**src/rtl/div_seq_ctrl_pkg.sv**
```systemverilog
// Shared types and constants for the program-2 divide sequencer.
package div_seq_pkg;

    typedef enum logic [3:0] {
        IDLE,
        RD0,
        RD1,
        RD2,
        RD3,
        DIV,
        WR0,
        WR1,
        WR2,
        DONE
    } state_t;

    localparam int          QUOT_W      = 24;
    localparam int          ITER_LAST   = 23;
    localparam logic [23:0] DIV0_RESULT = 24'hFFFFFF;

endpackage

```
**src/rtl/div_step_dp.sv**
```systemverilog
// Restoring-divide datapath: one quotient bit per step, MSB of the numerator first.
module div_step_dp
    import div_seq_pkg::*;
(
    input  logic              clk,
    input  logic              rst,
    input  logic              load,
    input  logic              step,
    input  logic [QUOT_W-1:0] n,
    input  logic [7:0]        divisor,
    output logic [QUOT_W-1:0] q
);

    logic [QUOT_W-1:0] n_q, n_d;
    logic [QUOT_W-1:0] q_q, q_d;
    logic [8:0]        r_q, r_d;
    logic [7:0]        div_q, div_d;
    logic [8:0]        r_shift;
    logic              fits;

    // Remainder stays below the divisor, so its low 8 bits carry the whole value.
    assign r_shift = {r_q[7:0], n_q[QUOT_W-1]};
    assign fits    = (r_shift >= {1'b0, div_q});

    always_comb begin
        n_d   = n_q;
        q_d   = q_q;
        r_d   = r_q;
        div_d = div_q;
        if (load) begin
            n_d   = n;
            q_d   = '0;
            r_d   = '0;
            div_d = divisor;
        end else if (step) begin
            n_d = {n_q[QUOT_W-2:0], 1'b0};
            r_d = fits ? (r_shift - {1'b0, div_q}) : r_shift;
            q_d = {q_q[QUOT_W-2:0], fits};
        end
    end

    always_ff @(posedge clk or posedge rst) begin
        if (rst) begin
            n_q   <= '0;
            q_q   <= '0;
            r_q   <= '0;
            div_q <= '0;
        end else begin
            n_q   <= n_d;
            q_q   <= q_d;
            r_q   <= r_d;
            div_q <= div_d;
        end
    end

    assign q = q_q;

endmodule

```
**src/rtl/div_seq_ctrl.sv**
```systemverilog
// Sequencer for the 16/8 fixed-point divide: operand fetch, 24-step divide,
// result write-back, and the Start/Ack handshake.
module div_seq_ctrl
    import div_seq_pkg::*;
#(
    parameter int ADDR_W    = 8,
    parameter int OPA_BASE  = 0,
    parameter int RES_BASE  = 4,
    parameter int FRAC_BITS = 8
) (
    input  logic              Clk,
    input  logic              Reset,
    input  logic              Start,
    output logic              Ack,
    output logic              Busy,
    output logic [ADDR_W-1:0] mem_addr,
    input  logic [7:0]        mem_rd_data,
    output logic [7:0]        mem_wr_data,
    output logic              mem_wr_en
);

    localparam int LAST_ITER = 16 + FRAC_BITS - 1;

    state_t            state_q, state_d;
    logic [4:0]        cnt_q, cnt_d;
    logic [7:0]        dvd_hi_q, dvd_hi_d;
    logic [7:0]        dvd_lo_q, dvd_lo_d;
    logic              div0_q, div0_d;
    logic [ADDR_W-1:0] addr_q, addr_d;
    logic              wr_en_q, wr_en_d;
    logic              ack_q, ack_d;
    logic              busy_q, busy_d;
    logic              dp_load, dp_step;
    logic [QUOT_W-1:0] dp_q;
    logic [QUOT_W-1:0] quot;

    div_step_dp u_dp (
        .clk     (Clk),
        .rst     (Reset),
        .load    (dp_load),
        .step    (dp_step),
        .n       ({dvd_hi_q, dvd_lo_q, {FRAC_BITS{1'b0}}}),
        .divisor (mem_rd_data),
        .q       (dp_q)
    );

    assign quot = div0_q ? DIV0_RESULT : dp_q;

    // Read data lags the address by one cycle, so each byte is captured a state later.
    always_comb begin
        state_d  = state_q;
        cnt_d    = cnt_q;
        dvd_hi_d = dvd_hi_q;
        dvd_lo_d = dvd_lo_q;
        div0_d   = div0_q;
        addr_d   = addr_q;
        wr_en_d  = wr_en_q;
        ack_d    = ack_q;
        busy_d   = busy_q;
        dp_load  = 1'b0;
        dp_step  = 1'b0;
        case (state_q)
            IDLE, DONE: begin
                if (Start) begin
                    state_d = RD0;
                    addr_d  = ADDR_W'(OPA_BASE);
                    div0_d  = 1'b0;
                    ack_d   = 1'b0;
                    busy_d  = 1'b1;
                end
            end
            RD0: begin
                state_d = RD1;
                addr_d  = ADDR_W'(OPA_BASE + 1);
                dp_load = 1'b1;
            end
            RD1: begin
                state_d  = RD2;
                addr_d   = ADDR_W'(OPA_BASE + 2);
                dvd_hi_d = mem_rd_data;
            end
            RD2: begin
                state_d  = RD3;
                dvd_lo_d = mem_rd_data;
            end
            RD3: begin
                dp_load = 1'b1;
                cnt_d   = '0;
                if (mem_rd_data != 8'd0) begin
                    state_d = DIV;
                end else begin
                    state_d = WR0;
                    div0_d  = 1'b1;
                    addr_d  = ADDR_W'(RES_BASE);
                    wr_en_d = 1'b1;
                end
            end
            DIV: begin
                dp_step = 1'b1;
                cnt_d   = cnt_q + 5'd1;
                if (cnt_q == 5'(LAST_ITER)) begin
                    state_d = WR0;
                    addr_d  = ADDR_W'(RES_BASE);
                    wr_en_d = 1'b1;
                end
            end
            WR0: begin
                state_d = WR1;
                addr_d  = ADDR_W'(RES_BASE + 1);
            end
            WR1: begin
                state_d = WR2;
                addr_d  = ADDR_W'(RES_BASE + 2);
            end
            WR2: begin
                state_d = DONE;
                wr_en_d = 1'b0;
                ack_d   = 1'b1;
                busy_d  = 1'b0;
            end
            default: begin
                state_d = IDLE;
                wr_en_d = 1'b0;
                ack_d   = 1'b0;
                busy_d  = 1'b0;
            end
        endcase
    end

    always_ff @(posedge Clk or posedge Reset) begin
        if (Reset) begin
            state_q  <= IDLE;
            cnt_q    <= '0;
            dvd_hi_q <= '0;
            dvd_lo_q <= '0;
            div0_q   <= 1'b0;
            addr_q   <= '0;
            wr_en_q  <= 1'b0;
            ack_q    <= 1'b0;
            busy_q   <= 1'b0;
        end else begin
            state_q  <= state_d;
            cnt_q    <= cnt_d;
            dvd_hi_q <= dvd_hi_d;
            dvd_lo_q <= dvd_lo_d;
            div0_q   <= div0_d;
            addr_q   <= addr_d;
            wr_en_q  <= wr_en_d;
            ack_q    <= ack_d;
            busy_q   <= busy_d;
        end
    end

    always_comb begin
        mem_wr_data = 8'd0;
        case (state_q)
            WR0:     mem_wr_data = quot[23:16];
            WR1:     mem_wr_data = quot[15:8];
            WR2:     mem_wr_data = quot[7:0];
            default: mem_wr_data = 8'd0;
        endcase
    end

    assign mem_addr  = addr_q;
    assign mem_wr_en = wr_en_q;
    assign Ack       = ack_q;
    assign Busy      = busy_q;

endmodule

```
**config.mk**
```make
export PLATFORM = asap7
export DESIGN_NAME = div_seq_ctrl
export DESIGN_NICKNAME = d
export VERILOG_FILES = /design/src/rtl/div_seq_ctrl_pkg.sv /design/src/rtl/div_step_dp.sv /design/src/rtl/div_seq_ctrl.sv
export SDC_FILE = /design/constraint.sdc
export NUM_CORES = 1
export LEC_CHECK = 0
export BUFFER_PORTS_ARGS = -buffer_cell BUFx2_ASAP7_75t_R
export CAP_MARGIN = 10
export CORE_ASPECT_RATIO = 2
export CORE_UTILIZATION = 40
export CORNER = BC
export DETAILED_ROUTE_END_ITERATION = 10
export MAX_ROUTING_LAYER = M5
export SLEW_MARGIN = 10
export SYNTH_ARGS = -nofsm -noshare
export SYNTH_HDL_FRONTEND = slang
export SYNTH_SLANG_ARGS = --single-unit
export TNS_END_PERCENT = 20
```
**constraint.sdc**
```tcl
# times in ps, capacitances in fF
create_clock -name Clk -period 250 [get_ports Clk]
set_input_delay 12.5 -clock Clk [delete_from_list [all_inputs] [get_ports Clk]]
set_output_delay 12.5 -clock Clk [all_outputs]
set_load 3 [all_outputs]
```
==> results of run 1 <==
-- metrics by stage --
step / power (W) / instances / worst slack, ps
after floorplan: 0.00217 / 521 / 7.37
after global placement: 0.00234 / 670 / 15.1
after CTS: 0.00268 / 705 / 0.0258
after detailed placement: 0.00235 / 670 / 11.9
after global routing: 0.00279 / 710 / -0.582
final: 0.00270 / 710 / 9.11
-- cell usage after synthesis --
master,n
MAJx2_ASAP7_75t_R,1
INVx1_ASAP7_75t_R,44
AO32x1_ASAP7_75t_R,8
OR2x2_ASAP7_75t_R,10
XNOR2x2_ASAP7_75t_R,16
TIELOx1_ASAP7_75t_R,1
AND2x2_ASAP7_75t_R,10
OA21x2_ASAP7_75t_R,31
NOR2x1_ASAP7_75t_R,8
AND4x1_ASAP7_75t_R,3
OA22x2_ASAP7_75t_R,1
AOI21x1_ASAP7_75t_R,9
OA222x2_ASAP7_75t_R,14
AND5x1_ASAP7_75t_R,2
AO32x2_ASAP7_75t_R,2
BUFx2_ASAP7_75t_R,32
AO22x1_ASAP7_75t_R,6
OAI21x1_ASAP7_75t_R,4
AO221x2_ASAP7_75t_R,1
INVx4_ASAP7_75t_R,2
OA211x2_ASAP7_75t_R,5
NAND2x1_ASAP7_75t_R,34
AO221x1_ASAP7_75t_R,3
AO31x2_ASAP7_75t_R,1
BUFx6f_ASAP7_75t_R,2
OR3x1_ASAP7_75t_R,16
NAND3x1_ASAP7_75t_R,1
AND3x1_ASAP7_75t_R,11
BUFx3_ASAP7_75t_R,1
NOR2x2_ASAP7_75t_R,1
FAx1_ASAP7_75t_R,1
AOI22x1_ASAP7_75t_R,2
OR4x1_ASAP7_75t_R,5
AO21x1_ASAP7_75t_R,15
TIEHIx1_ASAP7_75t_R,1
OAI22x1_ASAP7_75t_R,33
AOI221x1_ASAP7_75t_R,2
NOR3x1_ASAP7_75t_R,2
XOR2x2_ASAP7_75t_R,1
DFFASRHQNx1_ASAP7_75t_R,88
-- power by group --
| group | internal [W] | switching, W | total (W) |
|---|---|---|---|
| clock network | 0.000141 | 0.000175 | 0.000317 |
| logic | 0.000755 | 0.000773 | 0.00153 |
| registers | 0.000703 | 0.000150 | 0.000853 |
-- flip-flops by register name (all words and copies together), names as in the netlist --
signal,flops
mem_addr,3
u_dp.n_q,16
cnt_q,5
Ack,1
state_q,4
u_dp.div_q,8
u_dp.q,24
u_dp.r_q,8
div0_q,1
mem_wr_en,1
dvd_lo_q,8
dvd_hi_q,8
Busy,1
-- cell families after synthesis --
group / after synthesis
DFF: 88
and+or+nand+nor: 103
xor gates and xnor gates: 17
adders and majority gates: 2
AOI/OAI and AO/OA: 137
other: 2
buffers and inverters: 81
-- repair_timing --
item | 4_1_cts | 5_1_grt
setup endpoints to repair | 8 | 9
setup buffers | 2 | 5
gates cloned | 0 | 0
pin swaps | 1 | 5
endpoints found under the hold margin | 57 | 0
resized for setup | 1 | 8
hold buffers | 19 | 0
-- cell type report --
class	instances	area, um^2
tie cells	93	4.07
well taps	136	3.97
clock buffers	12	1.40
flip-flops and latches	88	33.4
clock inverters	2	0.175
multi-input cells	259	30.1
inverters	46	2.11
fillers	904	87.3
repair buffers	74	6.11
-- worst max-delay path by stage --
stage / start / end / slack, ps
4_1_cts: state_q[0] / mem_wr_data[0] / 0.03
3_3_place_gp: u_dp.div_q[2] / u_dp.r_q[2] / 15
3_5_place_dp: u_dp.div_q[2] / u_dp.r_q[2] / 12
2_1_floorplan: u_dp.div_q[1] / u_dp.r_q[2] / 7
6_report: state_q[0] / mem_wr_data[1] / 9
5_1_grt: state_q[0] / mem_wr_data[1] / -0.6
-- routing by layer --
metal  vias up  track usage (%)  part of all wire [%]
M1        1707                -                     -
M7           -                -                     0
M2        2704             16.4                    39
M3         178             14.9                    53
M4          33             1.19                   4.8
M5           0             2.45                   2.9
M6           0                -                     0
-- critical path: cells and delay by family, from the launching register on --
family | cells | cell delay (ps)
AO/OA/AOI/OAI | 1 | 15
buffers and inverters | 3 | 48
flip-flops | 1 | 55
AND/OR/NAND/NOR | 2 | 60
==> run summary, run 1 <==
Outcome
* finished clean — run status

Flow run
* 0 — maximum capacitance violations

Synthesis
* DFFASRHQNx1_ASAP7_75t_R 49%, OAI22x1_ASAP7_75t_R 7.0%, OA21x2_ASAP7_75t_R 4.6%, NAND2x1_ASAP7_75t_R 4.4%, XNOR2x2_ASAP7_75t_R 3.8% — top area cells in the synthesized netlist
* 1 — number of synthesis warnings
* 48.9% — register area share after synthesis
* 68.3 um^2 — synthesized cell area
* compound AO/OA/AOI/OAI gates — combinational family with the most area after synthesis
* 88 — number of storage elements in the synthesis netlist
* 0.159 um^2 — Avg Synthesized Cell Area
* 0.491% — Adder-Cell Fraction of Synth Area
* 48.9% — share of Yosys cell area claimed by the top area cell type
* 430 — gate count of the mapped netlist
* 40 — Netlist cell types
* 3.99% — xor/xnor cell area share of the yosys netlist
* 13.9% — area share of and/or/nand/nor cells after synthesis
* DFFASRHQNx1_ASAP7_75t_R — largest area contributor in the synthesized netlist
* 25.6% — compound-gate portion of the synthesized area

Placement
* 0.571 — placer's final routability congestion estimate
* 77.5 um^2 — placed cell areas
* 905 um — post-DP HPWL
* 24 — quantity of I/O buffers inserted on ports

Routing
* 4 — Initial DRT Pass Iterations
* 689 um — M3 WL post-DR
* 509 um — DRT M2 WL
* 0 — DRC violation count after routing
* 6.51 — Via density
* 62 um — M4 wire length
* 1.83 um — routed length per placed instance
* 4622 — vias after detailed routing
* 108 — 1st-iter DRT viols
* 0 — post-route antenna net violation count
* 1300 um — sum of routed wire length over all layers

STA
* 3.77 ps — Clock Skews
* 0 — max-slew violation total from the final report
* 241 ps — post-layout minimum cycle time
* 96.4% — post-route clock period utilization
* 65.1% — Slew HR
* 0 — count of final setup violators
* 0 — Hold Violations, Final
* 6.42 ps — WHS
* 112 ps — Worst Tran Pin Value
* 0 ps — final sum of negative setup slack
* yes — unrepaired setup endpoints after global routing
* 4.15 GHz — max frequency

Worst setup path
* 8 — largest fanout of any net on the critical path
* reg2out — crit path kind
* u_dp.div_q[2] — launch instance of the worst register-to-register path
* u_dp.r_q[2] — RR Endpoint
* 55 ps — max incr delay on CP
* output pin — Worst Setup End Kind
* register — critical path launch point type
* 228 ps — Arr. time, crit path
* 8 — R2R cell count
* 238 ps — data required time of the worst path
* DFFASRHQNx1_ASAP7_75t_R — highest-delay cell along the critical path
* 10 ps — register-to-register setup slack
* INVx1 -> BUFx6f -> OR4x2 -> AOI21x1 -> OR3x1 -> BUFx2 — Cell Chain, Critical Path

Die
* 20.5 um — Chip Height
* 30 — I/O Pins
* 11.2 um — Die X-Extent
* 169 um^2 — area of the placeable core
* 40.5% — initial core utilization
* 230 um^2 — Die ar.
* 68 — standard-cell rows

Layout
* 88 x DFFASRHQNx1_ASAP7_75t_R, 88 x TIEHIx1_ASAP7_75t_R, 43 x INVx1_ASAP7_75t_R — most used cells in the layout excluding fill and tap cells
* 19.0% — Synth-to-Final Area Change
* 32.6% — share of post-route cells with drive strength above 1
* 48.2% — Layout Utilization
* 81.3 um^2 — Non-Filler Cell Area, Final
* 583 — net count of the finished layout
* 0 — ANT cells

Clock tree
* 20 ps — Worst-path clk slew
* 88 — sinks on the clock net
* 49 ps — latest clock arrival within the worst-skew pair
* 2 — buffers from clock root to sink, at most
* 9 — TritonCTS Buffers
* done — CTS tree
* BUFx4_ASAP7_75t_R — Clock Root Buffer
* 3 — H-tree depth reported by CTS

Worst hold path
* mem_rd_data[5] — startpoint of the tightest hold check path
* u_dp.div_q[5] — WHS Endpoint
* 4 — worst hold stages
* in2reg — HP Class

Power and ir drop
* 36.8 nW — reported leakage power
* 33200 nW/um^2 — Pwr Density
* 0.00701 V — largest voltage drop on the vdd net

Global route
* 0 — total global routing overflow
* 2090 um — global-route wire length before repair
* 33 — largest net degree at the start of global routing
* 9.34% — total track usage
* 4195 — number of global-route vias before repair

(Power assumes the default switching activity.)
==> run 2, diff against run 1 <==
--- a/config.mk
+++ b/config.mk
@@ -8,10 +8,12 @@
 export BUFFER_PORTS_ARGS = -buffer_cell BUFx2_ASAP7_75t_R
 export CAP_MARGIN = 10
 export CORE_ASPECT_RATIO = 2
-export CORE_UTILIZATION = 40
+export CORE_UTILIZATION = 60
 export CORNER = BC
 export DETAILED_ROUTE_END_ITERATION = 10
 export MAX_ROUTING_LAYER = M5
+export PLACE_DENSITY = 0.81
+export RECOVER_POWER = 100
 export SLEW_MARGIN = 10
 export SYNTH_ARGS = -nofsm -noshare
 export SYNTH_HDL_FRONTEND = slang
==> run 2 against run 1 <==
Sequential share of layout area about the same. Non-clock buffer count is 2 higher. Final cell count is 3.1% lower. Die area fell by 29%. Critical path depth rose by 1. Fmax fell by 2.3%. Worst hold slack worse by 0.48 ps. Cell area about the same. Via count is 1.8% higher. Sequential power grew 2%. Utilization rose by 25 points. Critical endpoint is now mem_wr_data[5]. Largest power group unchanged. Highest routed layer unchanged.
==> run summary, run 2 (synthesis results as in run 1) <==
Outcome
* finished clean — run status

Clock tree
* 49 ps — latest clock arrival within the worst-skew pair
* BUFx4_ASAP7_75t_R — Clock Root Buffer
* done — CTS tree
* 20 ps — Worst-path clk slew
* 88 — sinks on the clock net
* 3 — H-tree depth reported by CTS
* 2 — buffers from clock root to sink, at most
* 9 — TritonCTS Buffers

Worst setup path
* 234 ps — Arr. time, crit path
* 8 ps — register-to-register setup slack
* u_dp.r_q[3] — RR Endpoint
* output pin — Worst Setup End Kind
* 7 — R2R cell count
* register — critical path launch point type
* state_q[2] — launch instance of the worst register-to-register path
* 8 — largest fanout of any net on the critical path
* 238 ps — data required time of the worst path
* reg2out — crit path kind

Layout
* 585 — net count of the finished layout
* 688 — non-filler instance count after layout
* 19.0% — Synth-to-Final Area Change
* 555 — number of filler cells placed in the layout
* 24 — flip-flop count of the largest register after layout
* 0 — ANT cells
* 88 x DFFASRHQNx1_ASAP7_75t_R, 88 x TIEHIx1_ASAP7_75t_R, 44 x INVx1_ASAP7_75t_R — most used cells in the layout excluding fill and tap cells
* 33.2% — share of post-route cells with drive strength above 1

STA
* 0 — count of final setup violators
* 0 — max-slew violation total from the final report
* 247 ps — post-layout minimum cycle time
* 0 ps — final sum of negative setup slack
* 98.7% — post-route clock period utilization
* yes — unrepaired setup endpoints after global routing
* 0 — Hold Violations, Final
* 196 ps — Worst Tran Pin Value
* 3.27 ps — Clock Skews
* 38.7% — Slew HR
* 4.05 GHz — max frequency

Routing
* 67 — 1st-iter DRT viols
* 4 — Initial DRT Pass Iterations
* 90 um — M4 wire length
* 1350 um — sum of routed wire length over all layers
* 0 — post-route antenna net violation count
* 800 um — M3 WL post-DR
* 1.96 um — routed length per placed instance
* 0 — DRC violation count after routing
* 393 um — DRT M2 WL
* 4704 — vias after detailed routing
* 6.84 — Via density

Global route
* 18.9% — global-route M2 utilization
* 1.87% — M4 demand-to-capacity share in global routing
* 4437 — number of global-route vias before repair
* 13.7% — total track usage
* 0 — total global routing overflow
* 25.3% — M3 track demand over resource in global routing
* 60 — largest net degree at the start of global routing
* 2130 um — global-route wire length before repair
* M3 — gr busiest metal

Power and ir drop
* 38.0 nW — reported leakage power
* 33800 nW/um^2 — Pwr Density
* 0.00275 W — overall power
* 56.9% — Comb pwr share
* 11.3% — part of the power in the clock network
* 0.00160 W — cell-internal power
* 41.6% — sw frac
* 0.00114 W — Net Sw Power
* 0.0116 V — largest voltage drop on the vdd net
* 31.7% — register share of total power

Worst hold path
* u_dp.div_q[6] — WHS Endpoint
* 4 — worst hold stages
* in2reg — HP Class
* mem_rd_data[6] — startpoint of the tightest hold check path

Die
* 9.54 um — Die X-Extent
* 17.1 um — Chip Height
* 111 um^2 — area of the placeable core
* 30 — I/O Pins
* 163 um^2 — Die ar.
* 55 — standard-cell rows
* 61.3% — initial core utilization

Placement
* 0.618 — placer's final routability congestion estimate
* 966 um — post-DP HPWL
* 24 — quantity of I/O buffers inserted on ports
* 639 — Placed Instances

Flow run
* 0 — maximum capacitance violations

==> run 2: cell count changes in the layout (fill, tap and decap cells not counted), sizes merged <==
cell	previous run	this run
INV	48	52
==> run 2: final cells by class <==
class,count,area (um^2),area share [%]
tie,93,4.07,5.01
clock inverter,6,0.525,0.646
sequential,88,33.4,41.1
timing repair buffer,76,6.56,8.08
tap,110,3.21,3.95
clock buffer,10,1.09,1.35
inverter,46,2.10,2.58
multi-input combinational,259,30.3,37.3
==> run 2: per-stage QoR <==
step                setup slack (ps)  instance area, um^2  hold slack (ps)  util [%]
global route                   -4.10                 81.2             3.80      72.9
finish                          3.37                 81.2             5.94      72.9
detailed placement              18.1                 76.5             33.7      68.6
floorplan                       7.37                 72.3             17.4         -
global placement                22.4                 76.5             33.8      68.6
CTS                            -1.61                 80.0             3.39      71.8
==> run 2: how the worst max path moves through the flow <==
stage,startpoint,endpoint,cells past startpoint
2_1_floorplan,u_dp.div_q[1],u_dp.r_q[2],8
3_3_place_gp,u_dp.div_q[2],u_dp.r_q[2],8
3_5_place_dp,u_dp.r_q[0],u_dp.r_q[6],8
4_1_cts,state_q[0],mem_wr_data[6],7
5_1_grt,state_q[0],mem_wr_data[5],7
6_report,state_q[0],mem_wr_data[5],7
==> run 2: what timing repair did <==
action,4_1_cts,5_1_grt
hold endpoints to repair,55,0
resized for setup,4,17
pin swaps,0,11
setup buffers,5,8
endpoints found under the setup margin,8,8
cloned,0,1
hold buffers,19,0
==> run 2: worst max-delay path, cell delays in order, from the launching register on <==
cell and delay, ps:
DFFASRHQNx1_ASAP7_75t_R 54, BUFx3_ASAP7_75t_R 21, OR2x6_ASAP7_75t_R 19, OR3x2_ASAP7_75t_R 28, AND2x4_ASAP7_75t_R 18, NOR2x2_ASAP7_75t_R 12, OR3x1_ASAP7_75t_R 16, BUFx3_ASAP7_75t_R 14
==> run 2: layer usage <==
metal	vias up	share of wire [%]
M4	51	6.7
M7	-	0
M5	0	4.7
M3	280	59
M6	0	0
M2	2660	29
M1	1713	-
==> run 2: power by group through the flow <==
stage	logic, W	clock network, W	registers [W]
finish	0.00156	0.000311	0.000871
global route	0.00161	0.000327	0.000879
CTS	0.00149	0.000313	0.000867
detailed placement	0.00144	0	0.000892
global placement	0.00142	0	0.000886
floorplan	0.00132	0	0.000843
==> run 3, diff against run 2 <==
--- a/config.mk
+++ b/config.mk
@@ -8,11 +8,11 @@
 export BUFFER_PORTS_ARGS = -buffer_cell BUFx2_ASAP7_75t_R
 export CAP_MARGIN = 10
 export CORE_ASPECT_RATIO = 2
-export CORE_UTILIZATION = 60
+export CORE_UTILIZATION = 61
 export CORNER = BC
 export DETAILED_ROUTE_END_ITERATION = 10
 export MAX_ROUTING_LAYER = M5
-export PLACE_DENSITY = 0.81
+export PLACE_DENSITY = 0.82
 export RECOVER_POWER = 100
 export SLEW_MARGIN = 10
 export SYNTH_ARGS = -nofsm -noshare
==> run 3 against run 2 <==
Clock skew is 0.24 ps higher. Global-route usage is 0.15 points lower. Fmax is 0.14% lower. Routed wire length is 3.5% lower. Power is 3.1% lower. Die area is 1.4% lower.
==> run summary, run 3 (synthesis results as in run 1) <==
Layout
* 17.0% — Synth-to-Final Area Change
* 0 — ANT cells
* 576 — net count of the finished layout
* 88 x DFFASRHQNx1_ASAP7_75t_R, 88 x TIEHIx1_ASAP7_75t_R, 56 x BUFx2_ASAP7_75t_R — most used cells in the layout excluding fill and tap cells
* 32.0% — share of post-route cells with drive strength above 1
* 679 — non-filler instance count after layout
* 24 — flip-flop count of the largest register after layout

Die
* 61.7% — initial core utilization
* 30 — I/O Pins
* 111 um^2 — area of the placeable core
* 17.0 um — Chip Height
* 161 um^2 — Die ar.
* 9.48 um — Die X-Extent
* 55 — standard-cell rows

Global route
* 0 — total global routing overflow
* 2.25% — M4 demand-to-capacity share in global routing
* 19.2% — global-route M2 utilization
* 4326 — number of global-route vias before repair
* 2120 um — global-route wire length before repair
* 13.5% — total track usage
* 89 — largest net degree at the start of global routing
* 25.2% — M3 track demand over resource in global routing
* M3 — gr busiest metal

Routing
* 1.92 um — routed length per placed instance
* 0 — post-route antenna net violation count
* 0 — DRC violation count after routing
* 4663 — vias after detailed routing
* 1300 um — sum of routed wire length over all layers
* 117 — 1st-iter DRT viols
* 6.87 — Via density
* 4 — Initial DRT Pass Iterations

STA
* 3.51 ps — Clock Skews
* 4.05 GHz — max frequency
* 0 — max-slew violation total from the final report
* 11.3% — Slew HR
* 0 ps — final sum of negative setup slack
* 247 ps — post-layout minimum cycle time
* 98.8% — post-route clock period utilization
* 0 — count of final setup violators
* 0 — Hold Violations, Final
* yes — unrepaired setup endpoints after global routing
* 284 ps — Worst Tran Pin Value

Flow run
* 0 — maximum capacitance violations

Outcome
* finished clean — run status

Worst setup path
* u_dp.n_q[9] — RR Endpoint
* 6 — R2R cell count
* 33 — largest fanout of any net on the critical path
* 285 ps — data required time of the worst path
* 3 ps — register-to-register setup slack
* 282 ps — Arr. time, crit path
* register — critical path launch point type
* state_q[0] — launch instance of the worst register-to-register path
* reg2reg — crit path kind
* register — Worst Setup End Kind

Placement
* 639 — Placed Instances
* 921 um — post-DP HPWL
* 0.601 — placer's final routability congestion estimate
* 24 — quantity of I/O buffers inserted on ports

Clock tree
* done — CTS tree
* 50 ps — latest clock arrival within the worst-skew pair
* BUFx4_ASAP7_75t_R — Clock Root Buffer
* 9 — TritonCTS Buffers
* 88 — sinks on the clock net
* 3 — H-tree depth reported by CTS
* 22 ps — Worst-path clk slew
* 2 — buffers from clock root to sink, at most

Power and ir drop
* 35.7 nW — reported leakage power
* 0.0104 V — largest voltage drop on the vdd net
* 33300 nW/um^2 — Pwr Density

Worst hold path
* in2reg — HP Class
* 4 — worst hold stages
* dvd_lo_q[6] — WHS Endpoint
* mem_rd_data[6] — startpoint of the tightest hold check path

run 3: power by group:
part | internal (W) | switching (W) | total [W] | leakage [nW]
sequential | 0.000704 | 0.000163 | 0.000867 | 9.76
clock | 0.000123 | 0.000199 | 0.000322 | 1.29
combinational | 0.000711 | 0.000763 | 0.00147 | 24.6
run 3: how the worst max path moves through the flow:
stage	from	slack (ps)	cells after the start	endpoint
after floorplan	u_dp.div_q[1]	7	8	u_dp.r_q[2]
after global placement	u_dp.div_q[2]	22	8	u_dp.r_q[2]
after detailed placement	u_dp.div_q[2]	19	8	u_dp.r_q[2]
after CTS	state_q[1]	0.4	6	mem_wr_data[1]
after global routing	state_q[1]	-1	6	mem_wr_data[1]
final	state_q[0]	3	6	u_dp.n_q[9]
run 3: stage by stage:
stage / setup WS [ps] / utilization [%] / cell area, um^2 / hold WS (ps) / total power, W
floorplan: 7.37 / - / 72.3 / 17.4 / 0.00217
global placement: 22.4 / 68.9 / 76.3 / 32.9 / 0.00229
detailed placement: 18.5 / 68.9 / 76.3 / 32.9 / 0.00231
CTS: 0.360 / 72.1 / 79.8 / 2.51 / 0.00265
global route: -1.24 / 72.2 / 79.9 / 2.40 / 0.00274
finish: 3.02 / 72.2 / 79.9 / 4.49 / 0.00266
run 3: area by class of cell:
type                    count  area [um^2]
tie cells                  93         4.07
clock inverters             6        0.787
fillers                   537         30.8
well taps                 110         3.21
repair buffers             67         5.16
multi-input cells         259         30.1
flip-flops and latches     88         33.4
clock buffers              10         1.09
inverters                  46         2.11
run 3: critical path, cell delays in order (launching register included):
cell and delay (ps):
DFFASRHQNx1_ASAP7_75t_R 58, BUFx2_ASAP7_75t_R 25, XNOR2x2_ASAP7_75t_R 26, OR3x1_ASAP7_75t_R 20, BUFx2_ASAP7_75t_R 44, OA222x2_ASAP7_75t_R 43
INVx1_ASAP7_75t_R 7
run 3: timing repair:
| item | CTS | global route |
|---|---|---|
| setup endpoints to repair | 8 | 8 |
| pin swaps | 2 | 3 |
| hold buffers | 18 | 0 |
| gates cloned | 0 | 0 |
| endpoints found under the hold margin | 115 | 0 |
| setup buffers | 3 | 3 |
| resized for setup | 3 | 2 |
run 3: per-layer routing:
metal	share of wire [%]	vias up	wire length, um
M6	0	0	0
M1	-	1695	-
M4	7.0	42	91
M3	61	321	793
M5	3.3	0	43
M2	29	2605	373
M7	0	-	0
